==> config.mk <==
export PLATFORM = ihp-sg13g2
export DESIGN_NAME = morse_receiver_flat
export DESIGN_NICKNAME = d
export VERILOG_FILES = /design/src/rtl/morse_pkg.sv /design/src/rtl/morse_receiver_if.sv /design/src/rtl/morse_tone_detect.sv /design/src/rtl/morse_receiver.sv /design/src/flat_wrapper.sv
export SDC_FILE = /design/constraint.sdc
export NUM_CORES = 1
export LEC_CHECK = 0
export BUFFER_PORTS_ARGS = -buffer_cell sg13g2_buf_4
export CELL_PAD_IN_SITES_DETAIL_PLACEMENT = 0
export CELL_PAD_IN_SITES_GLOBAL_PLACEMENT = 1
export CORE_UTILIZATION = 50
export CTS_CLUSTER_SIZE = 6
export DETAILED_ROUTE_END_ITERATION = 12
export GPL_ROUTABILITY_DRIVEN = 0
export PLACE_DENSITY_LB_ADDON = 0.05
export SLEW_MARGIN = 5
export SYNTH_ARGS = -nofsm -noshare
export SYNTH_HDL_FRONTEND = slang
export SYNTH_SLANG_ARGS = --single-unit
==> constraint.sdc <==
create_clock -name clk_24 -period 2.3 [get_ports clk_24]
set_input_delay 0.23 -clock clk_24 [delete_from_list [all_inputs] [get_ports clk_24]]
set_output_delay 0.23 -clock clk_24 [all_outputs]
set_load 0.02 [all_outputs]
==> src/rtl/morse_pkg.sv <==
// Shared symbol codes, element-FSM states and Morse timing ratios for the
// Morse receive path.
package morse_pkg;

    localparam logic [1:0] SYM_DOT    = 2'd0;
    localparam logic [1:0] SYM_DASH   = 2'd1;
    localparam logic [1:0] SYM_LETTER = 2'd2;
    localparam logic [1:0] SYM_WORD   = 2'd3;

    typedef enum logic [1:0] {
        IDLE  = 2'd0,
        MARK  = 2'd1,
        SPACE = 2'd2
    } elem_state_e;

    localparam int unsigned DASH_UNITS   = 2;
    localparam int unsigned LETTER_UNITS = 2;
    localparam int unsigned WORD_UNITS   = 5;

endpackage

==> src/rtl/morse_receiver_if.sv <==
// Symbol stream from the Morse receiver to the character decoder
// (valid/ready handshake).
interface morse_receiver_if;
    import morse_pkg::*;

    logic [1:0] sym;
    logic       sym_valid;
    logic       sym_ready;

    modport master (output sym, output sym_valid, input  sym_ready);
    modport slave  (input  sym, input  sym_valid, output sym_ready);

endinterface

==> src/rtl/morse_tone_detect.sv <==
// Tone presence detector: synchronises the raw tone input, checks each
// half-period against the expected tone and recovers the key envelope.
module morse_tone_detect #(
    parameter int unsigned TONE_HALF = 27_273,
    parameter int unsigned CNT_W     = 24
) (
    input  logic clk_24,
    input  logic rst,
    input  logic tone_in,
    output logic tone_on
);

    localparam logic [CNT_W-1:0] INT_LO  = CNT_W'(TONE_HALF * 3 / 4);
    localparam logic [CNT_W-1:0] INT_HI  = CNT_W'(TONE_HALF * 5 / 4);
    localparam logic [CNT_W-1:0] TIMEOUT = CNT_W'(2 * TONE_HALF);
    localparam logic [CNT_W-1:0] CNT_MAX = '1;

    logic             sync1_q, sync2_q, prev_q;
    logic [CNT_W-1:0] edge_cnt_q, edge_cnt_d;
    logic [1:0]       run_q, run_d;
    logic             tone_q, tone_d;
    logic             edge_seen;
    logic             in_range;

    // NOTE: sequential state uses non-blocking assignments so every register
    // samples the pre-edge values, independent of statement order.
    always_ff @(posedge clk_24) begin
        if (rst) begin
            sync1_q    <= 1'b0;
            sync2_q    <= 1'b0;
            prev_q     <= 1'b0;
            edge_cnt_q <= '0;
            run_q      <= 2'd0;
            tone_q     <= 1'b0;
        end else begin
            sync1_q    <= tone_in;
            sync2_q    <= sync1_q;
            prev_q     <= sync2_q;
            edge_cnt_q <= edge_cnt_d;
            run_q      <= run_d;
            tone_q     <= tone_d;
        end
    end

    assign edge_seen = sync2_q ^ prev_q;
    assign in_range  = (edge_cnt_q >= INT_LO) && (edge_cnt_q <= INT_HI);

    // NOTE: every output of this block is given a default first, so no path
    // leaves a variable unassigned and no latch is inferred.
    always_comb begin
        edge_cnt_d = (edge_cnt_q == CNT_MAX) ? edge_cnt_q : edge_cnt_q + CNT_W'(1);
        run_d      = run_q;
        tone_d     = tone_q;
        if (edge_seen) begin
            // edge_cnt then equals the interval length when the next edge lands
            edge_cnt_d = CNT_W'(1);
            if (in_range) begin
                run_d = (run_q == 2'd2) ? 2'd2 : run_q + 2'd1;
                if (run_d == 2'd2) tone_d = 1'b1;
            end else begin
                run_d = 2'd0;
            end
        end else if (edge_cnt_q >= TIMEOUT) begin
            tone_d = 1'b0;
        end
    end

    assign tone_on = tone_q;

endmodule

==> src/rtl/morse_receiver.sv <==
// Morse receiver top: tone detector, mark/space element FSM and a one-deep
// symbol output register with sticky overflow.
module morse_receiver
    import morse_pkg::*;
#(
    parameter int unsigned TONE_HALF   = 27_273,
    parameter int unsigned UNIT_CYCLES = 1_440_000,
    parameter int unsigned CNT_W       = 24
) (
    input  logic              clk_24,
    input  logic              rst,
    input  logic              tone_in,
    output logic              tone_on,
    output logic              overflow,
    morse_receiver_if.master  sym_if
);

    localparam logic [CNT_W-1:0] DASH_LEN   = CNT_W'(DASH_UNITS * UNIT_CYCLES);
    localparam logic [CNT_W-1:0] LETTER_LEN = CNT_W'(LETTER_UNITS * UNIT_CYCLES);
    localparam logic [CNT_W-1:0] WORD_LEN   = CNT_W'(WORD_UNITS * UNIT_CYCLES);
    localparam logic [CNT_W-1:0] DUR_MAX    = '1;

    elem_state_e      state_q, state_d;
    logic [CNT_W-1:0] dur_q, dur_d;
    logic             tone_prev_q;
    logic [1:0]       sym_q, sym_d;
    logic             valid_q, valid_d;
    logic             ovf_q, ovf_d;
    logic             rise, fall;
    logic             emit;
    logic [1:0]       emit_sym;

    morse_tone_detect #(
        .TONE_HALF (TONE_HALF),
        .CNT_W     (CNT_W)
    ) u_detect (
        .clk_24  (clk_24),
        .rst     (rst),
        .tone_in (tone_in),
        .tone_on (tone_on)
    );

    always_ff @(posedge clk_24) begin
        if (rst) begin
            state_q     <= IDLE;
            dur_q       <= '0;
            tone_prev_q <= 1'b0;
            sym_q       <= SYM_DOT;
            valid_q     <= 1'b0;
            ovf_q       <= 1'b0;
        end else begin
            state_q     <= state_d;
            dur_q       <= dur_d;
            tone_prev_q <= tone_on;
            sym_q       <= sym_d;
            valid_q     <= valid_d;
            ovf_q       <= ovf_d;
        end
    end

    assign rise = tone_on & ~tone_prev_q;
    assign fall = ~tone_on & tone_prev_q;

    // dur restarts at 1 so it includes the cycle in which the edge of tone_on
    // was observed; a mark of N tone_on cycles then reads dur == N at its fall.
    always_comb begin
        state_d  = state_q;
        dur_d    = (dur_q == DUR_MAX) ? dur_q : dur_q + CNT_W'(1);
        emit     = 1'b0;
        emit_sym = SYM_DOT;
        case (state_q)
            IDLE: begin
                dur_d = '0;
                if (rise) begin
                    state_d = MARK;
                    dur_d   = CNT_W'(1);
                end
            end
            MARK: begin
                if (fall) begin
                    emit     = 1'b1;
                    emit_sym = (dur_q >= DASH_LEN) ? SYM_DASH : SYM_DOT;
                    state_d  = SPACE;
                    dur_d    = CNT_W'(1);
                end
            end
            SPACE: begin
                if (rise) begin
                    state_d = MARK;
                    dur_d   = CNT_W'(1);
                end else if (dur_q == LETTER_LEN) begin
                    emit     = 1'b1;
                    emit_sym = SYM_LETTER;
                end else if (dur_q == WORD_LEN) begin
                    emit     = 1'b1;
                    emit_sym = SYM_WORD;
                    state_d  = IDLE;
                    dur_d    = '0;
                end
            end
            default: begin
                state_d = IDLE;
                dur_d   = '0;
            end
        endcase
    end

    always_comb begin
        sym_d   = sym_q;
        valid_d = valid_q;
        ovf_d   = ovf_q;
        if (emit) begin
            // the held symbol wins; a new one only loads into a free or draining slot
            if (!valid_q || sym_if.sym_ready) begin
                sym_d   = emit_sym;
                valid_d = 1'b1;
            end else begin
                ovf_d = 1'b1;
            end
        end else if (valid_q && sym_if.sym_ready) begin
            valid_d = 1'b0;
        end
    end

    assign sym_if.sym       = sym_q;
    assign sym_if.sym_valid = valid_q;
    assign overflow         = ovf_q;

endmodule

==> src/flat_wrapper.sv <==
// flat-port wrapper written by rule: the top's interface ports become plain ports
module morse_receiver_flat import morse_pkg::*;
#(
    parameter int unsigned TONE_HALF   = 27_273,
    parameter int unsigned UNIT_CYCLES = 1_440_000,
    parameter int unsigned CNT_W       = 24
)
  (clk_24, rst, tone_in, tone_on, overflow, sym_if_sym, sym_if_sym_valid, sym_if_sym_ready);
  morse_receiver_if sym_if_i ();
  input  logic clk_24;
  input  logic rst;
  input  logic tone_in;
  output logic tone_on;
  output logic overflow;
  output wire logic [$bits(sym_if_i.sym)-1:0] sym_if_sym;
  output wire logic [$bits(sym_if_i.sym_valid)-1:0] sym_if_sym_valid;
  input wire logic [$bits(sym_if_i.sym_ready)-1:0] sym_if_sym_ready;
  assign sym_if_sym = sym_if_i.sym;
  assign sym_if_sym_valid = sym_if_i.sym_valid;
  assign sym_if_i.sym_ready = sym_if_sym_ready;
  morse_receiver #(.TONE_HALF(TONE_HALF), .UNIT_CYCLES(UNIT_CYCLES), .CNT_W(CNT_W)) u_core (.clk_24(clk_24), .rst(rst), .tone_in(tone_in), .tone_on(tone_on), .overflow(overflow), .sym_if(sym_if_i));
endmodule
==> ihp-sg13g2_excerpts/config.mk <==
# From ihp-sg13g2/config.mk (excerpt)
# A value set with ?= is a default, which the design's own settings replace.
export DONT_USE_CELLS += \
sg13g2_lgcp_1 \
sg13g2_sighold \
sg13g2_slgcp_1 \
sg13g2_dfrbp_2
export IO_PLACER_V ?= Metal2
export IO_PLACER_H ?= Metal3
export CORE_MARGIN ?= 17.5
export PLACE_DENSITY ?= 0.65
export MIN_ROUTING_LAYER    ?= Metal2
export MAX_ROUTING_LAYER    ?= Metal5
==> ihp-sg13g2_excerpts/tech.lef <==
# From ihp-sg13g2/lef/sg13g2_tech.lef (excerpt)
LAYER Metal2
  TYPE ROUTING ;
  DIRECTION VERTICAL ;
  PITCH 0.48 ;
  WIDTH 0.20 ;
END Metal2
LAYER Metal3
  TYPE ROUTING ;
  DIRECTION HORIZONTAL ;
  PITCH 0.42 ;
  WIDTH 0.20 ;
END Metal3
LAYER Metal4
  TYPE ROUTING ;
  DIRECTION VERTICAL ;
  PITCH 0.48 ;
  WIDTH 0.20 ;
END Metal4
LAYER Metal5
  TYPE ROUTING ;
  DIRECTION HORIZONTAL ;
  PITCH 0.42 ;
  WIDTH 0.20 ;
END Metal5
# From ihp-sg13g2/lef/sg13g2_stdcell.lef (excerpt)
SITE CoreSite
  CLASS CORE ;
  SIZE 0.48 BY 3.78 ;
END CoreSite
==> ihp-sg13g2_excerpts/setRC.tcl <==
# From ihp-sg13g2/setRC.tcl (excerpt)
# Resistance in kohm and capacitance in pF, per um of wire. Final timing uses extracted values instead.
set_layer_rc -layer Metal2 -resistance 2.53519E-03 -capacitance 1.69121E-04
set_layer_rc -layer Metal3 -resistance 1.54329E-03 -capacitance 1.82832E-04
set_layer_rc -layer Metal4 -resistance 6.31424E-04 -capacitance 1.66454E-04
set_layer_rc -layer Metal5 -resistance 6.84051E-04 -capacitance 8.57431E-05
set_wire_rc -signal -resistance 2.07259E-03 -capacitance 1.73072E-04
set_wire_rc -clock -resistance 2.48603E-03 -capacitance 1.44812E-04
==> ihp-sg13g2_excerpts/cells.lib <==
/* An excerpt, not the whole library; the values are those that the flow read. Cells: for some kinds
   of gate, the type with the most total area after synthesis (run 1). It also covers part of the
   worst setup path after synthesis (run 1). Some of that path's arcs have their delay table, with
   only the index points near the path's slews and loads. Everything else is left out. */
/* ihp-sg13g2/lib/sg13g2_stdcell_typ_1p20V_25C.lib */
library (sg13g2_stdcell_typ_1p20V_25C) {
  delay_model : table_lookup;
  capacitive_load_unit (1,pf);
  leakage_power_unit : "1pW";
  time_unit : "1ns";
  voltage_unit : "1V";
  nom_temperature : 25;
  nom_voltage : 1.2;
  operating_conditions (sg13g2_stdcell_typ_1p20V_25C) {
    process : 1;
    temperature : 25;
    voltage : 1.2;
  }
  lu_table_template (TIMING_DELAY_7x7ds1) {
    variable_1 : input_net_transition;
    variable_2 : total_output_net_capacitance;
  }
  cell (sg13g2_a21oi_1) {
    area : 9.072;
    cell_leakage_power : 114.477;
    pin (Y) {
      direction : "output";
      function : "!((A1*A2)+B1)";
    }
    pin (A1) {
      direction : "input";
      capacitance : 0.00301392;
    }
    pin (A2) {
      direction : "input";
      capacitance : 0.00304949;
    }
    pin (B1) {
      direction : "input";
      capacitance : 0.00287829;
    }
  }
  cell (sg13g2_and4_1) {
    area : 14.5152;
    cell_leakage_power : 151.909;
    pin (X) {
      direction : "output";
      function : "(A*B*C*D)";
      timing () {
        related_pin : "B";
        timing_sense : positive_unate;
        timing_type : combinational;
        cell_fall (TIMING_DELAY_7x7ds1) {
          index_1 ("0.0186, 0.0966");
          index_2 ("0.001, 0.0234");
          values ( \
            "0.069027, 0.126704", \
            "0.106531, 0.165229" \
          );
        }
      }
    }
    pin (A) {
      direction : "input";
      capacitance : 0.00236977;
    }
    pin (B) {
      direction : "input";
      capacitance : 0.00249579;
    }
    pin (C) {
      direction : "input";
      capacitance : 0.00249119;
    }
    pin (D) {
      direction : "input";
      capacitance : 0.00249915;
    }
  }
  cell (sg13g2_buf_8) {
    area : 23.5872;
    pin (X) {
      direction : "output";
      function : "A";
      timing () {
        related_pin : "A";
        timing_sense : positive_unate;
        timing_type : combinational;
        cell_rise (TIMING_DELAY_7x7ds1) {
          index_1 ("0.0186, 0.0966, 0.174");
          index_2 ("0.001, 0.1872");
          values ( \
            "0.0558704, 0.128711", \
            "0.0936785, 0.167695", \
            "0.118276, 0.194256" \
          );
        }
      }
    }
    pin (A) {
      direction : "input";
      capacitance : 0.00856578;
    }
  }
  cell (sg13g2_dfrbpq_1) {
    area : 48.9888;
    cell_leakage_power : 510.516;
    pin (Q) {
      direction : "output";
      function : "IQ";
      timing () {
        related_pin : "CLK";
        timing_sense : non_unate;
        timing_type : rising_edge;
        cell_rise (TIMING_DELAY_7x7ds1) {
          index_1 ("0.0186, 0.0966");
          index_2 ("0.001, 0.0234");
          values ( \
            "0.156312, 0.221556", \
            "0.193883, 0.259702" \
          );
        }
      }
    }
    pin (CLK) {
      direction : "input";
      capacitance : 0.00276968;
    }
    pin (D) {
      direction : "input";
      capacitance : 0.00141962;
    }
    pin (RESET_B) {
      direction : "input";
      capacitance : 0.00508666;
    }
    ff (IQ,IQN) {
      clear : "RESET_B'";
      clocked_on : "CLK";
      next_state : "D";
    }
  }
  cell (sg13g2_nand4_1) {
    area : 10.8864;
    pin (Y) {
      direction : "output";
      function : "!(A*B*C*D)";
      timing () {
        related_pin : "C";
        timing_sense : negative_unate;
        timing_type : combinational;
        cell_fall (TIMING_DELAY_7x7ds1) {
          index_1 ("0.0186, 0.0966, 0.174");
          index_2 ("0.001, 0.0234, 0.039");
          values ( \
            "0.0791897, 0.257114, 0.379621", \
            "0.10484, 0.287102, 0.410026", \
            "0.122763, 0.31317, 0.436788" \
          );
        }
      }
    }
    pin (A) {
      direction : "input";
      capacitance : 0.00287103;
    }
    pin (B) {
      direction : "input";
      capacitance : 0.00301034;
    }
    pin (C) {
      direction : "input";
      capacitance : 0.00302907;
    }
    pin (D) {
      direction : "input";
      capacitance : 0.00299934;
    }
  }
  cell (sg13g2_nor2_1) {
    area : 7.2576;
    cell_leakage_power : 82.9235;
    pin (Y) {
      direction : "output";
      function : "!(A+B)";
    }
    pin (A) {
      direction : "input";
      capacitance : 0.00304068;
    }
    pin (B) {
      direction : "input";
      capacitance : 0.00291906;
    }
  }
  cell (sg13g2_nor3_2) {
    area : 16.3296;
    pin (Y) {
      direction : "output";
      function : "!(A+B+C)";
      timing () {
        related_pin : "B";
        timing_sense : negative_unate;
        timing_type : combinational;
        cell_rise (TIMING_DELAY_7x7ds1) {
          index_1 ("0.0186, 0.0966");
          index_2 ("0.001, 0.0468");
          values ( \
            "0.0646975, 0.269395", \
            "0.0892436, 0.298488" \
          );
        }
      }
    }
    pin (A) {
      direction : "input";
      capacitance : 0.00575969;
    }
    pin (B) {
      direction : "input";
      capacitance : 0.0057518;
    }
    pin (C) {
      direction : "input";
      capacitance : 0.00557185;
    }
  }
  cell (sg13g2_or4_1) {
    area : 14.5152;
    pin (X) {
      direction : "output";
      function : "(A+B+C+D)";
      timing () {
        related_pin : "B";
        timing_sense : positive_unate;
        timing_type : combinational;
        cell_fall (TIMING_DELAY_7x7ds1) {
          index_1 ("0.0186, 0.0966, 0.174");
          index_2 ("0.001, 0.0234, 0.039");
          values ( \
            "0.181325, 0.268258, 0.309495", \
            "0.207851, 0.294941, 0.336359", \
            "0.227657, 0.315357, 0.35701" \
          );
        }
      }
    }
    pin (A) {
      direction : "input";
      capacitance : 0.00258785;
    }
    pin (B) {
      direction : "input";
      capacitance : 0.00249715;
    }
    pin (C) {
      direction : "input";
      capacitance : 0.00246439;
    }
    pin (D) {
      direction : "input";
      capacitance : 0.00238229;
    }
  }
}
## Cells and area after synthesis (run 1), for the excerpt's cell types

Instances and area:

| cell type | number | area of all instances (um^2) |
|---|---|---|
| dfrbpq_1 | 61 | 2988.3 |
| a21oi_1 | 42 | 381.0 |
| nor2_1 | 33 | 239.5 |
| and4_1 | 15 | 217.7 |
| nand4_1 | 18 | 196.0 |
| nor3_2 | 3 | 49.0 |
| or4_1 | 2 | 29.0 |
| buf_8 | 1 | 23.6 |
| types not in the excerpt (26) | 206 | 2086.5 |
| all cells | 381 | 6210.6 |

## Worst setup path after synthesis (run 1), arc by arc

Ideal clock, no wire load.

| start of the path | value |
|---|---|
| kind | register -> register |
| clock arrival at the launching flip-flop | 0.0000 ns |

Arcs:

| cell type | arc | edge in and out | input transition (ns) | fanout | load (pF) | arc delay (ns) | arrival at the output (ns) |
|---|---|---|---|---|---|---|---|
| dfrbpq_1 | CLK -> Q | rise -> rise | 0.0000 | 1 | 0.0087 | 0.1698 | 0.1698 |
| buf_8 | A -> X | rise -> rise | 0.0467 | 10 | 0.0286 | 0.0804 | 0.2501 |
| nand4_1 | C -> Y | rise -> fall | 0.0289 | 3 | 0.0114 | 0.1652 | 0.4153 |
| or4_1 | B -> X | fall -> fall | 0.1626 | 5 | 0.0125 | 0.2697 | 0.6850 |
| or4_1 | D -> X | fall -> fall | 0.0729 | 1 | 0.0036 | 0.1686 | 0.8536 |
| buf_4 | A -> X | fall -> fall | 0.0446 | 5 | 0.0151 | 0.0848 | 0.9384 |
| and4_1 | B -> X | fall -> fall | 0.0275 | 1 | 0.0058 | 0.0856 | 1.0240 |
| nor3_2 | B -> Y | fall -> rise | 0.0329 | 1 | 0.0014 | 0.0710 | 1.0950 |

| at the end point | value |
|---|---|
| data arrival time | 1.0950 ns |
| required time | 2.1735 ns |
| setup slack | 1.0785 ns |

==> summary.txt, run 1 <==
Outcome
  – Status: finished, violations left
  – Violated checks: max-fanout violations

Min path
  – Tightest Hold Check Type: input port to register

Drt
  – Final ANT Viol Nets: 0
  – Remaining DRCs: 0
  – Vias/cell: 6.01
  – Total routed wirelength: 9.75 mm
  – Pre-antenna DRT Iters: 4
  – Wire per inst: 20.8 um
  – DRT iter0 DRCs: 159
  – DR vias: 2823

Critical path
  – CP bufs+invs: 0
  – CP Class: register to register
  – Critical path's largest stage delay: 0.48 ns
  – CP Data Required Time: 2.51 ns
  – CP top delay family: simple AND/OR/NAND/NOR gates
  – Cells along the critical path: nand4_1, nor4_1, a21oi_1, nand4_1, mux2_1
  – Most frequent CP cell: nand4_1
  – Startpoint types: register
  – CP max FO: 8
  – CP max-delay cell: nor4_1
  – Crit path arrival time: 1.83 ns
  – Endpoint type of the worst setup path: register

STA
  – Worst-margin pin slew: 0.520 ns
  – Fmax: 618 MHz
  – RSZ-0062 raised after global routing: false
  – Tmin final: 1.62 ns
  – Max-fanout violation count: 1
  – Worst-case clock skew: 0.00490 ns
  – Setup violators final: 0
  – Max_slew headroom: 0.793
  – Min Hold Slack: 0.0361 ns
  – Setup TNS: 0 ns
  – Final worst path period share: 0.703
  – Max Slew Vio Count: 0
  – Final hold violations: 0

CTS
  – TritonCTS clock tree: done
  – Root Driver: buf_4
  – H-tree depth: 4
  – Clk Latency, worst-skew pair: 0.33 ns
  – Clock slew at reported path FFs: 0.03 ns
  – CTS Buf Count: 17
  – Clk buf depth: 2
  – Postcts setup bufs: 0
  – Post-CTS sizing: 0
  – Clock tree sinks: 61
  – CTS Hold Bufs: 0

Power
  – Logic pwr share: 0.015
  – Net switching power: 0.331 mW
  – Register share of total power: 0.626
  – PwrDens: 323 mW/mm^2
  – Clock Power Share: 0.358
  – Int Pwr: 1.98 mW
  – VDD IR-drop max: 2.75 mV
  – Switch share: 0.143
  – Pleak: 338 nW

Die
  – Die height: 146 um
  – # IOs: 9
  – N_taps: 0
  – Die width: 146 um
  – Core area: 0.0122 sq mm
  – Cell Rows: 29
  – Die ar.: 0.0214 sq mm
  – Starting Density: 0.511

Finish
  – Share of cells above drive strength 1: 0.0660
  – # diodes: 0
  – NumNets Final: 473
  – Area growth, synth to finish: 15.0%

Synth
  – Synthesized area per cell: 16.3 sq um
  – Post-Synthesis Cells: 381
  – Top_reg_cell synth: dfrbpq_1
  – Yosys reg bits: 61
  – Syn. warnings: 1
  – Mapped Area: 0.00621 sq mm
  – Post-synthesis sequential area ratio: 0.481
  – Netlist cell types: 34

Global routing
  – Total GRT Usage: 0.0674
  – Vias in the first global route: 2819
  – Initial antenna violation count: 0
  – First-pass GRT wire length: 16.6 mm
  – Pin count of the biggest net entering global routing: 17
  – Grt ovf: 0

Place
  – I/O Buffers: 8
  – DPL Wire Length: 7.35 mm

Flow run
  – Max_cap viols: 0
[metal layers]
layer,up-vias,GRT usage,wire (um)
Metal2,1224,0.186,5580
Metal4,0,0.00151,345
Metal5,-,0,0
Metal3,66,0.0937,3830
Metal1,1533,-,-
[Yosys cell counts (2+ instances only)]
library cell | count | share of area
dfrbpq_1 | 61 | 0.48
a21oi_1 | 42 | 0.061
nor2_1 | 33 | 0.039
nand2_1 | 21 | 0.025
nand2b_1 | 18 | 0.026
nand4_1 | 18 | 0.032
nand3_1 | 17 | 0.025
o21ai_1 | 17 | 0.025
nor2b_1 | 16 | 0.023
and4_1 | 15 | 0.035
xnor2_1 | 13 | 0.030
inv_1 | 12 | 0.011
nor4_1 | 12 | 0.021
buf_1 | 10 | 0.012
nor3_1 | 9 | 0.013
a21o_1 | 8 | 0.016
xor2_1 | 8 | 0.019
and2_1 | 7 | 0.010
or3_1 | 7 | 0.014
a221oi_1 | 6 | 0.014
nand3b_1 | 5 | 0.010
mux2_1 | 4 | 0.012
and3_1 | 3 | 0.0061
nor3_2 | 3 | 0.0079
or2_1 | 3 | 0.0044
a22oi_1 | 2 | 0.0035
buf_2 | 2 | 0.0029
buf_4 | 2 | 0.0047
or4_1 | 2 | 0.0047
[registers in the layout, summed over array words and instances (netlist names), 2 cells and up]
signal / count
u_core.state_q: 2
u_core.u_detect.run_q: 2
u_core.u_detect.edge_cnt_q: 24
u_core.dur_q: 24
u_core.sym_if.sym: 2
[worst paths after layout]
kind,slack [ns],to,cells after the start,startpoint
setup / recovery,0.68,u_core.u_detect.edge_cnt_q[8],5,u_core.u_detect.edge_cnt_q[14]
hold / removal,0.04,u_core.sym_if.sym[1],2,rst
setup reg to reg,0.68,u_core.u_detect.edge_cnt_q[8],5,u_core.u_detect.edge_cnt_q[14]
hold reg to reg,0.26,u_core.u_detect.sync2_q,1,u_core.u_detect.sync1_q
[power groups by stage]
stage	clock [mW]	sequential, mW	combinational [mW]
finish	0.828	1.45	0.0357
global route	0.910	1.44	0.0413
CTS	0.856	1.44	0.0344
detailed placement	0	1.46	0.0344
global placement	0	1.46	0.0348
floorplan	0	1.46	0.0257
[area by class of cell]
class / instances / area (sq um)
Inverter: 12 / 65.3
Tie cell: 61 / 443
Clock buffer: 17 / 392
Multi-Input combinational cell: 292 / 3010
Sequential cell: 61 / 2990
Timing Repair Buffer: 24 / 232
Fill cell: 668 / 5010
Clock inverter: 3 / 16.3
[through the flow]
step / setup slack (ns) / std cells / total power, mW / instance area, sq um / util
after floorplan: 1.08 / 441 / 1.48 / 6650 / -
after global placement: 0.782 / 450 / 1.49 / 6740 / 0.554
after detailed placement: 0.673 / 450 / 1.49 / 6740 / 0.554
after CTS: 0.661 / 470 / 2.34 / 7140 / 0.588
after global routing: 0.451 / 470 / 2.40 / 7140 / 0.588
final: 0.682 / 470 / 2.31 / 7140 / 0.588
[cells in the final DEF (no fill, tap or decap), types with 6 or more instances in the layout]
master and n:
nor4_1 12, buf_1 16, buf_4 9, xor2_1 8, xnor2_1 13, tiehi 61
nand2b_1 18, dfrbpq_1 61, buf_8 16, a21oi_1 42, or3_1 7, nand3_1 17
a221oi_1 6, nor2_1 33, inv_1 15, nand4_1 18, a21o_1 8, o21ai_1 17
and2_1 7, and4_1 15, nor3_1 9, nor2b_1 16, nand2_1 21
[cells by family (layout without fill, tap and decap cells)]
kind of cell              count (synthesis)  after routing  share of synthesized area
buffers and inverters                    27             56                     0.0336
DFF                                      61             61                      0.481
AOI/OAI and AO/OA                        75             75                      0.120
and+or+nand+nor                         192            192                      0.303
other                                     1             61                    0.00117
muxes                                     4              4                     0.0117
xor gates and xnor gates                 21             21                     0.0491
[worst register-to-register path, delay by kind of cell, from the launching register on]
kind	cells	stage delay, ns
simple gates	3	0.81
compound gates	1	0.27
flops	1	0.25
mux	1	0.17
Power figures use the tool's default switching activity.
==> run 2, diff against run 1 <==
CORE_UTILIZATION = 45   (was 50)
clock period = 1.4 ns   (was 2.3 ns; I/O delays follow)
==> summary.txt, run 2 (same netlist as run 1, synthesis figures left out) <==
Die
  – Die ar.: 0.0233 sq mm (+8.4%)
  – Starting Density: 0.468 (-0.0433)
  – Die width: 152 um (+4.1%)
  – # IOs: 9 (unchanged)
  – N_taps: 0 (unchanged)
  – Cell Rows: 30 (+3.4%)
  – Die height: 152 um (+4.1%)
  – Core area: 0.0133 sq mm (+9.3%)

Finish
  – NumNets Final: 498 (+5.3%)
  – Area growth, synth to finish: 18.7%
  – Most frequent cells in the layout: 61 x tiehi, 60 x dfrbpq_1, 42 x a21oi_1, 34 x buf_1, 33 x nor2_1
  – Top flop regs: u_core.dur_q: 24 flops, u_core.u_detect.edge_cnt_q: 24 flops
  – Register Area: 0.00299 sq mm (about the same)
  – Share of cells above drive strength 1: 0.0788 (+0.0128)
  – Most common cell after layout, fill and taps aside: tiehi
  – Final Core Density: 0.555 (-0.0326)
  – Area of the multi-input gates: 0.00302 sq mm (+0.60%)
  – Number of fill cells: 752 (+13%)
  – # diodes: 0 (unchanged)

Drt
  – Vias/cell: 5.87 (-2.2%)
  – Final ANT Viol Nets: 0 (unchanged)
  – Remaining DRCs: 0 (unchanged)
  – Total routed wirelength: 9.99 mm (+2.4%)
  – Pre-antenna DRT Iters: 4 (unchanged)
  – Wire per inst: 20.2 um (-2.7%)
  – DR vias: 2907 (+3.0%)
  – DRT iter0 DRCs: 133 (-16%)

Min path
  – Tightest Hold Check Type: input port to register

STA
  – Max_slew headroom: 0.857 (+0.0646)
  – Final worst path period share: 0.922 (+0.218)
  – Setup violators final: 0 (unchanged)
  – Max-fanout violation count: 1 (unchanged)
  – Fmax: 775 MHz (+25%)
  – Setup TNS: 0 ns (unchanged)
  – Worst-margin pin slew: 0.358 ns (-0.162 ns)
  – Worst-case clock skew: 0.00249 ns (-0.00241 ns)
  – Final hold violations: 0 (unchanged)
  – RSZ-0062 raised after global routing: false
  – Max Slew Vio Count: 0 (unchanged)
  – Tmin final: 1.29 ns (-0.328 ns)

Outcome
  – Status: finished, violations left
  – Violated checks: max-fanout violations

Critical path
  – Startpoint types: register
  – CP bufs+invs: 2 (+2)
  – Crit path arrival time: 1.49 ns (-0.34 ns)
  – Critical path's largest stage delay: 0.27 ns (-0.21 ns)
  – Cells along the critical path: nand4_1, buf_2, or4_1, or4_1, buf_2, a21oi_1
  – Endpoint type of the worst setup path: register
  – CP max FO: 7 (-1)
  – CP top delay family: simple AND/OR/NAND/NOR gates
  – CP max-delay cell: or4_1
  – CP Data Required Time: 1.60 ns (-0.91 ns)
  – CP Class: register to register

CTS
  – Clk Latency, worst-skew pair: 0.33 ns (about the same)
  – TritonCTS clock tree: done
  – Clock tree sinks: 61 (unchanged)
  – H-tree depth: 4 (unchanged)
  – Root Driver: buf_4
  – Clk buf depth: 2 (unchanged)
  – Clock slew at reported path FFs: 0.03 ns (about the same)
  – CTS Buf Count: 17 (unchanged)

Flow run
  – Max_cap viols: 0 (unchanged)

Global routing
  – First-pass GRT wire length: 16.4 mm (-0.95%)
  – Initial antenna violation count: 0 (unchanged)
  – Total GRT Usage: 0.0606 (-0.00678)
  – Vias in the first global route: 2893 (+2.6%)
  – Grt ovf: 0 (unchanged)
  – Pin count of the biggest net entering global routing: 17 (unchanged)

Power
  – Pleak: 396 nW (+17%)
  – VDD IR-drop max: 6.05 mV (+120%)
  – PwrDens: 515 mW/mm^2 (+59%)

Place
  – DPL Wire Length: 7.55 mm (+2.7%)
  – I/O Buffers: 8 (unchanged)
## run 2: cell types whose count changed in the layout (fill, tap and decap cells not counted), sizes merged
cell,previous run,this run
dlygate4sd3,0,2
buf,41,64
## run 2: area by class of cell
| class | instances | area share |
|---|---|---|
| clock buffers | 17 | 0.0532 |
| multi-input cells | 292 | 0.410 |
| clock inverters | 3 | 0.00222 |
| inverters | 12 | 0.00886 |
| tie cells | 61 | 0.0601 |
| repair buffers | 49 | 0.0598 |
| flip-flops and latches | 61 | 0.406 |
## run 2: layer usage
layer	wire length (um)	up-vias	track usage
Metal1	-	1584	-
Metal3	3930	33	0.0883
Metal2	5880	1290	0.163
Metal5	0	-	0
Metal4	179	0	0
## run 2: worst min-delay path, stage by stage
cell	delay, ns
buf_4	0.07
nor2b_1	0.04
o21ai_1	0.08
a21oi_1	0.05
## run 2: final timing paths
check,endpoint,depth (start not counted),slack (ns),startpoint
worst max register to register,u_core.dur_q[4],6,0.11,u_core.dur_q[14]
worst max-delay path,u_core.dur_q[4],6,0.11,u_core.dur_q[14]
worst min register to register,u_core.u_detect.sync2_q,1,0.26,u_core.u_detect.sync1_q
worst min-delay path,u_core.sym_if.sym[1],4,0.1,sym_if_sym_ready
## run 2: where the power goes
group	internal [mW]	switching, mW
clock	0.865	0.493
combinational	0.0203	0.0449
sequential	2.37	0.00479
## run 2: repair_timing
action,4_1_cts,5_1_grt
endpoints found under the hold margin,3,0
gates resized for setup,0,5
hold buffers,2,0
endpoints found under the setup margin,0,21
setup buffers,0,4
## run 2: metrics by stage
step,worst slack [ns],hold slack (ns),instance area (sq um),power (mW),std cells
floorplan,0.178,0.230,6650,2.44,441
global placement,0.0918,0.251,6880,2.46,469
detailed placement,0.0589,0.257,6880,2.46,469
CTS,0.0332,0.0753,7320,3.83,491
global route,0.00860,0.110,7370,3.92,495
finish,0.110,0.0958,7370,3.80,495
==> run 3, diff against run 2 <==
SETUP_SLACK_MARGIN = 0.4   (was default)
==> summary.txt, run 3 (same netlist as run 1, synthesis figures left out) <==
Finish
  – Area of the multi-input gates: 0.00332 sq mm (+9.9%)
  – Share of cells above drive strength 1: 0.273 (+0.195)
  – Final Core Density: 0.668 (+0.113)
  – Most frequent cells in the layout: 99 x buf_1, 61 x tiehi, 35 x dfrbpq_2, 33 x buf_8, 27 x nor2_1
  – Area growth, synth to finish: 42.8%
  – # diodes: 0 (unchanged)
  – NumNets Final: 592 (+19%)
  – Top flop regs: u_core.dur_q: 24 flops, u_core.u_detect.edge_cnt_q: 24 flops
  – Register Area: 0.00305 sq mm (+2.1%)
  – Most common cell after layout, fill and taps aside: buf_1
  – Number of fill cells: 634 (-16%)

Outcome
  – Status: finished, violations left
  – Violated checks: max-fanout violations

Critical path
  – CP Class: register to register
  – RR Endpoint: u_core.dur_q[21]
  – Startpoint types: register
  – CP bufs+invs: 1 (-1)
  – CP Data Required Time: 1.61 ns (about the same)
  – CP top delay family: simple AND/OR/NAND/NOR gates
  – Critical path's largest stage delay: 0.22 ns (-0.05 ns)
  – Worst Reg2Reg Path Length in Cells: 6 (unchanged)
  – Endpoint type of the worst setup path: register
  – Worst r2r src: u_core.dur_q[10]
  – Cells along the critical path: nand4_1, nor3_2, buf_1, and4_1, mux2_1, nor2_1
  – Crit path arrival time: 1.47 ns (-0.02 ns)
  – CP max-delay cell: nor3_2
  – CP max FO: 5 (-2)
  – R2R Setup Slk: 0.15 ns (+0.04 ns)

STA
  – Setup TNS: 0 ns (unchanged)
  – Max_slew headroom: 0.858 (about the same)
  – Tmin final: 1.25 ns (-0.0376 ns)
  – Setup violators final: 0 (unchanged)
  – Min Hold Slack: 0.0995 ns (+0.00372 ns)
  – Max Slew Vio Count: 0 (unchanged)
  – Worst-margin pin slew: 0.357 ns (-0.00144 ns)
  – RSZ-0062 raised after global routing: true
  – Worst-case clock skew: 0.00577 ns (+0.00328 ns)
  – Final hold violations: 0 (unchanged)
  – Post-route setup slack: 0.147 ns (+0.0376 ns)
  – Fmax: 798 MHz (+3.0%)
  – Final worst path period share: 0.895 (-0.0269)
  – Max-fanout violation count: 1 (unchanged)

Min path
  – Tightest Hold Check Type: input port to register
  – Hold Path Depth: 4 (unchanged)
  – Endpoint, Worst Hold: u_core.sym_if.sym[1]
  – HP Start: sym_if_sym_ready

Die
  – Die height: 152 um (unchanged)
  – Cell Rows: 30 (unchanged)
  – Die ar.: 0.0233 sq mm (unchanged)
  – N_taps: 0 (unchanged)
  – # IOs: 9 (unchanged)
  – Die width: 152 um (unchanged)
  – Starting Density: 0.468 (unchanged)
  – Core area: 0.0133 sq mm (unchanged)

CTS
  – Clk buf depth: 2 (unchanged)
  – Clk Latency, worst-skew pair: 0.33 ns (about the same)
  – Clock slew at reported path FFs: 0.03 ns (about the same)
  – Clock tree sinks: 61 (unchanged)
  – H-tree depth: 4 (unchanged)
  – TritonCTS clock tree: done
  – CTS Buf Count: 17 (unchanged)
  – Root Driver: buf_4

Power
  – PwrDens: 446 mW/mm^2 (-13%)
  – VDD IR-drop max: 8.78 mV (+45%)
  – Pleak: 338 nW (-15%)

Drt
  – Metal4 wire length: 574 um (+220%)
  – Wire per inst: 20.8 um (+3.1%)
  – Wire length on Metal3: 4.50 mm (+14%)
  – Metal2 WL: 7.41 mm (+26%)
  – Vias/cell: 5.79 (-1.4%)
  – Remaining DRCs: 0 (unchanged)
  – Total routed wirelength: 12.5 mm (+25%)
  – DR vias: 3475 (+20%)
  – Final ANT Viol Nets: 0 (unchanged)
  – DRT iter0 DRCs: 317 (+140%)
  – Pre-antenna DRT Iters: 5 (+1)

Global routing
  – First-pass GRT wire length: 19.5 mm (+19%)
  – Vias in the first global route: 3238 (+12%)
  – Grt ovf: 0 (unchanged)
  – Total GRT Usage: 0.0719 (+0.0113)
  – Initial antenna violation count: 0 (unchanged)
  – Pin count of the biggest net entering global routing: 17 (unchanged)

Flow run
  – Max_cap viols: 0 (unchanged)

Place
  – I/O Buffers: 8 (unchanged)
  – DPL Wire Length: 7.67 mm (+1.5%)
  – Post-Place Setup Slack: 0.0735 ns (+0.0146 ns)
[run 3: worst reg2reg max path: cells and delay by family (launching register included)]
family	cells	stage delay, ns
simple gates	4	0.63
flops	1	0.20
mux	1	0.18
buf+inv	1	0.12
[run 3: cell type report]
type	instances	area share
inverters	12	0.00737
clock buffers	28	0.0532
repair buffers	143	0.169
clock inverters	3	0.00184
multi-input cells	292	0.375
tie cells	61	0.0499
flip-flops and latches	61	0.344
[run 3: through the flow]
step | power [mW] | cell area, sq um | std cells
2_1_floorplan | 2.44 | 6750 | 441
3_3_place_gp | 2.46 | 6930 | 465
3_5_place_dp | 2.46 | 6930 | 465
4_1_cts | 3.97 | 8300 | 557
5_1_grt | 4.07 | 8870 | 600
6_report | 3.95 | 8870 | 600
[run 3: worst max-delay path by stage]
stage | startpoint | to | cells past startpoint
after global placement | u_core.dur_q[20] | u_core.dur_q[19] | 6
after detailed placement | u_core.dur_q[20] | u_core.dur_q[19] | 6
after global routing | u_core.dur_q[20] | u_core.dur_q[15] | 5
final | u_core.dur_q[10] | u_core.dur_q[21] | 6
after CTS | u_core.dur_q[12] | u_core.dur_q[7] | 5
after floorplan | u_core.u_detect.edge_cnt_q[9] | u_core.u_detect.edge_cnt_q[15] | 5
[run 3: what timing repair did]
item	4_1_cts	5_1_grt
hold buffers	2	0
gates resized for setup	78	37
setup endpoints to repair	55	56
hold endpoints to repair	3	0
setup buffers	59	43
pin swaps	47	35
[run 3: metal layers]
| layer | vias up | share of wire | global-route usage |
|---|---|---|---|
| Metal1 | 1797 | - | - |
| Metal2 | 1557 | 0.59 | 0.207 |
| Metal3 | 119 | 0.36 | 0.0949 |
| Metal4 | 2 | 0.046 | 0 |
| Metal5 | - | 0.000080 | 0 |
[run 3: power by group]
part	switching, mW	internal, mW
registers	0.00303	2.37
clock network	0.545	0.954
logic	0.0506	0.0253
total	0.598	3.35
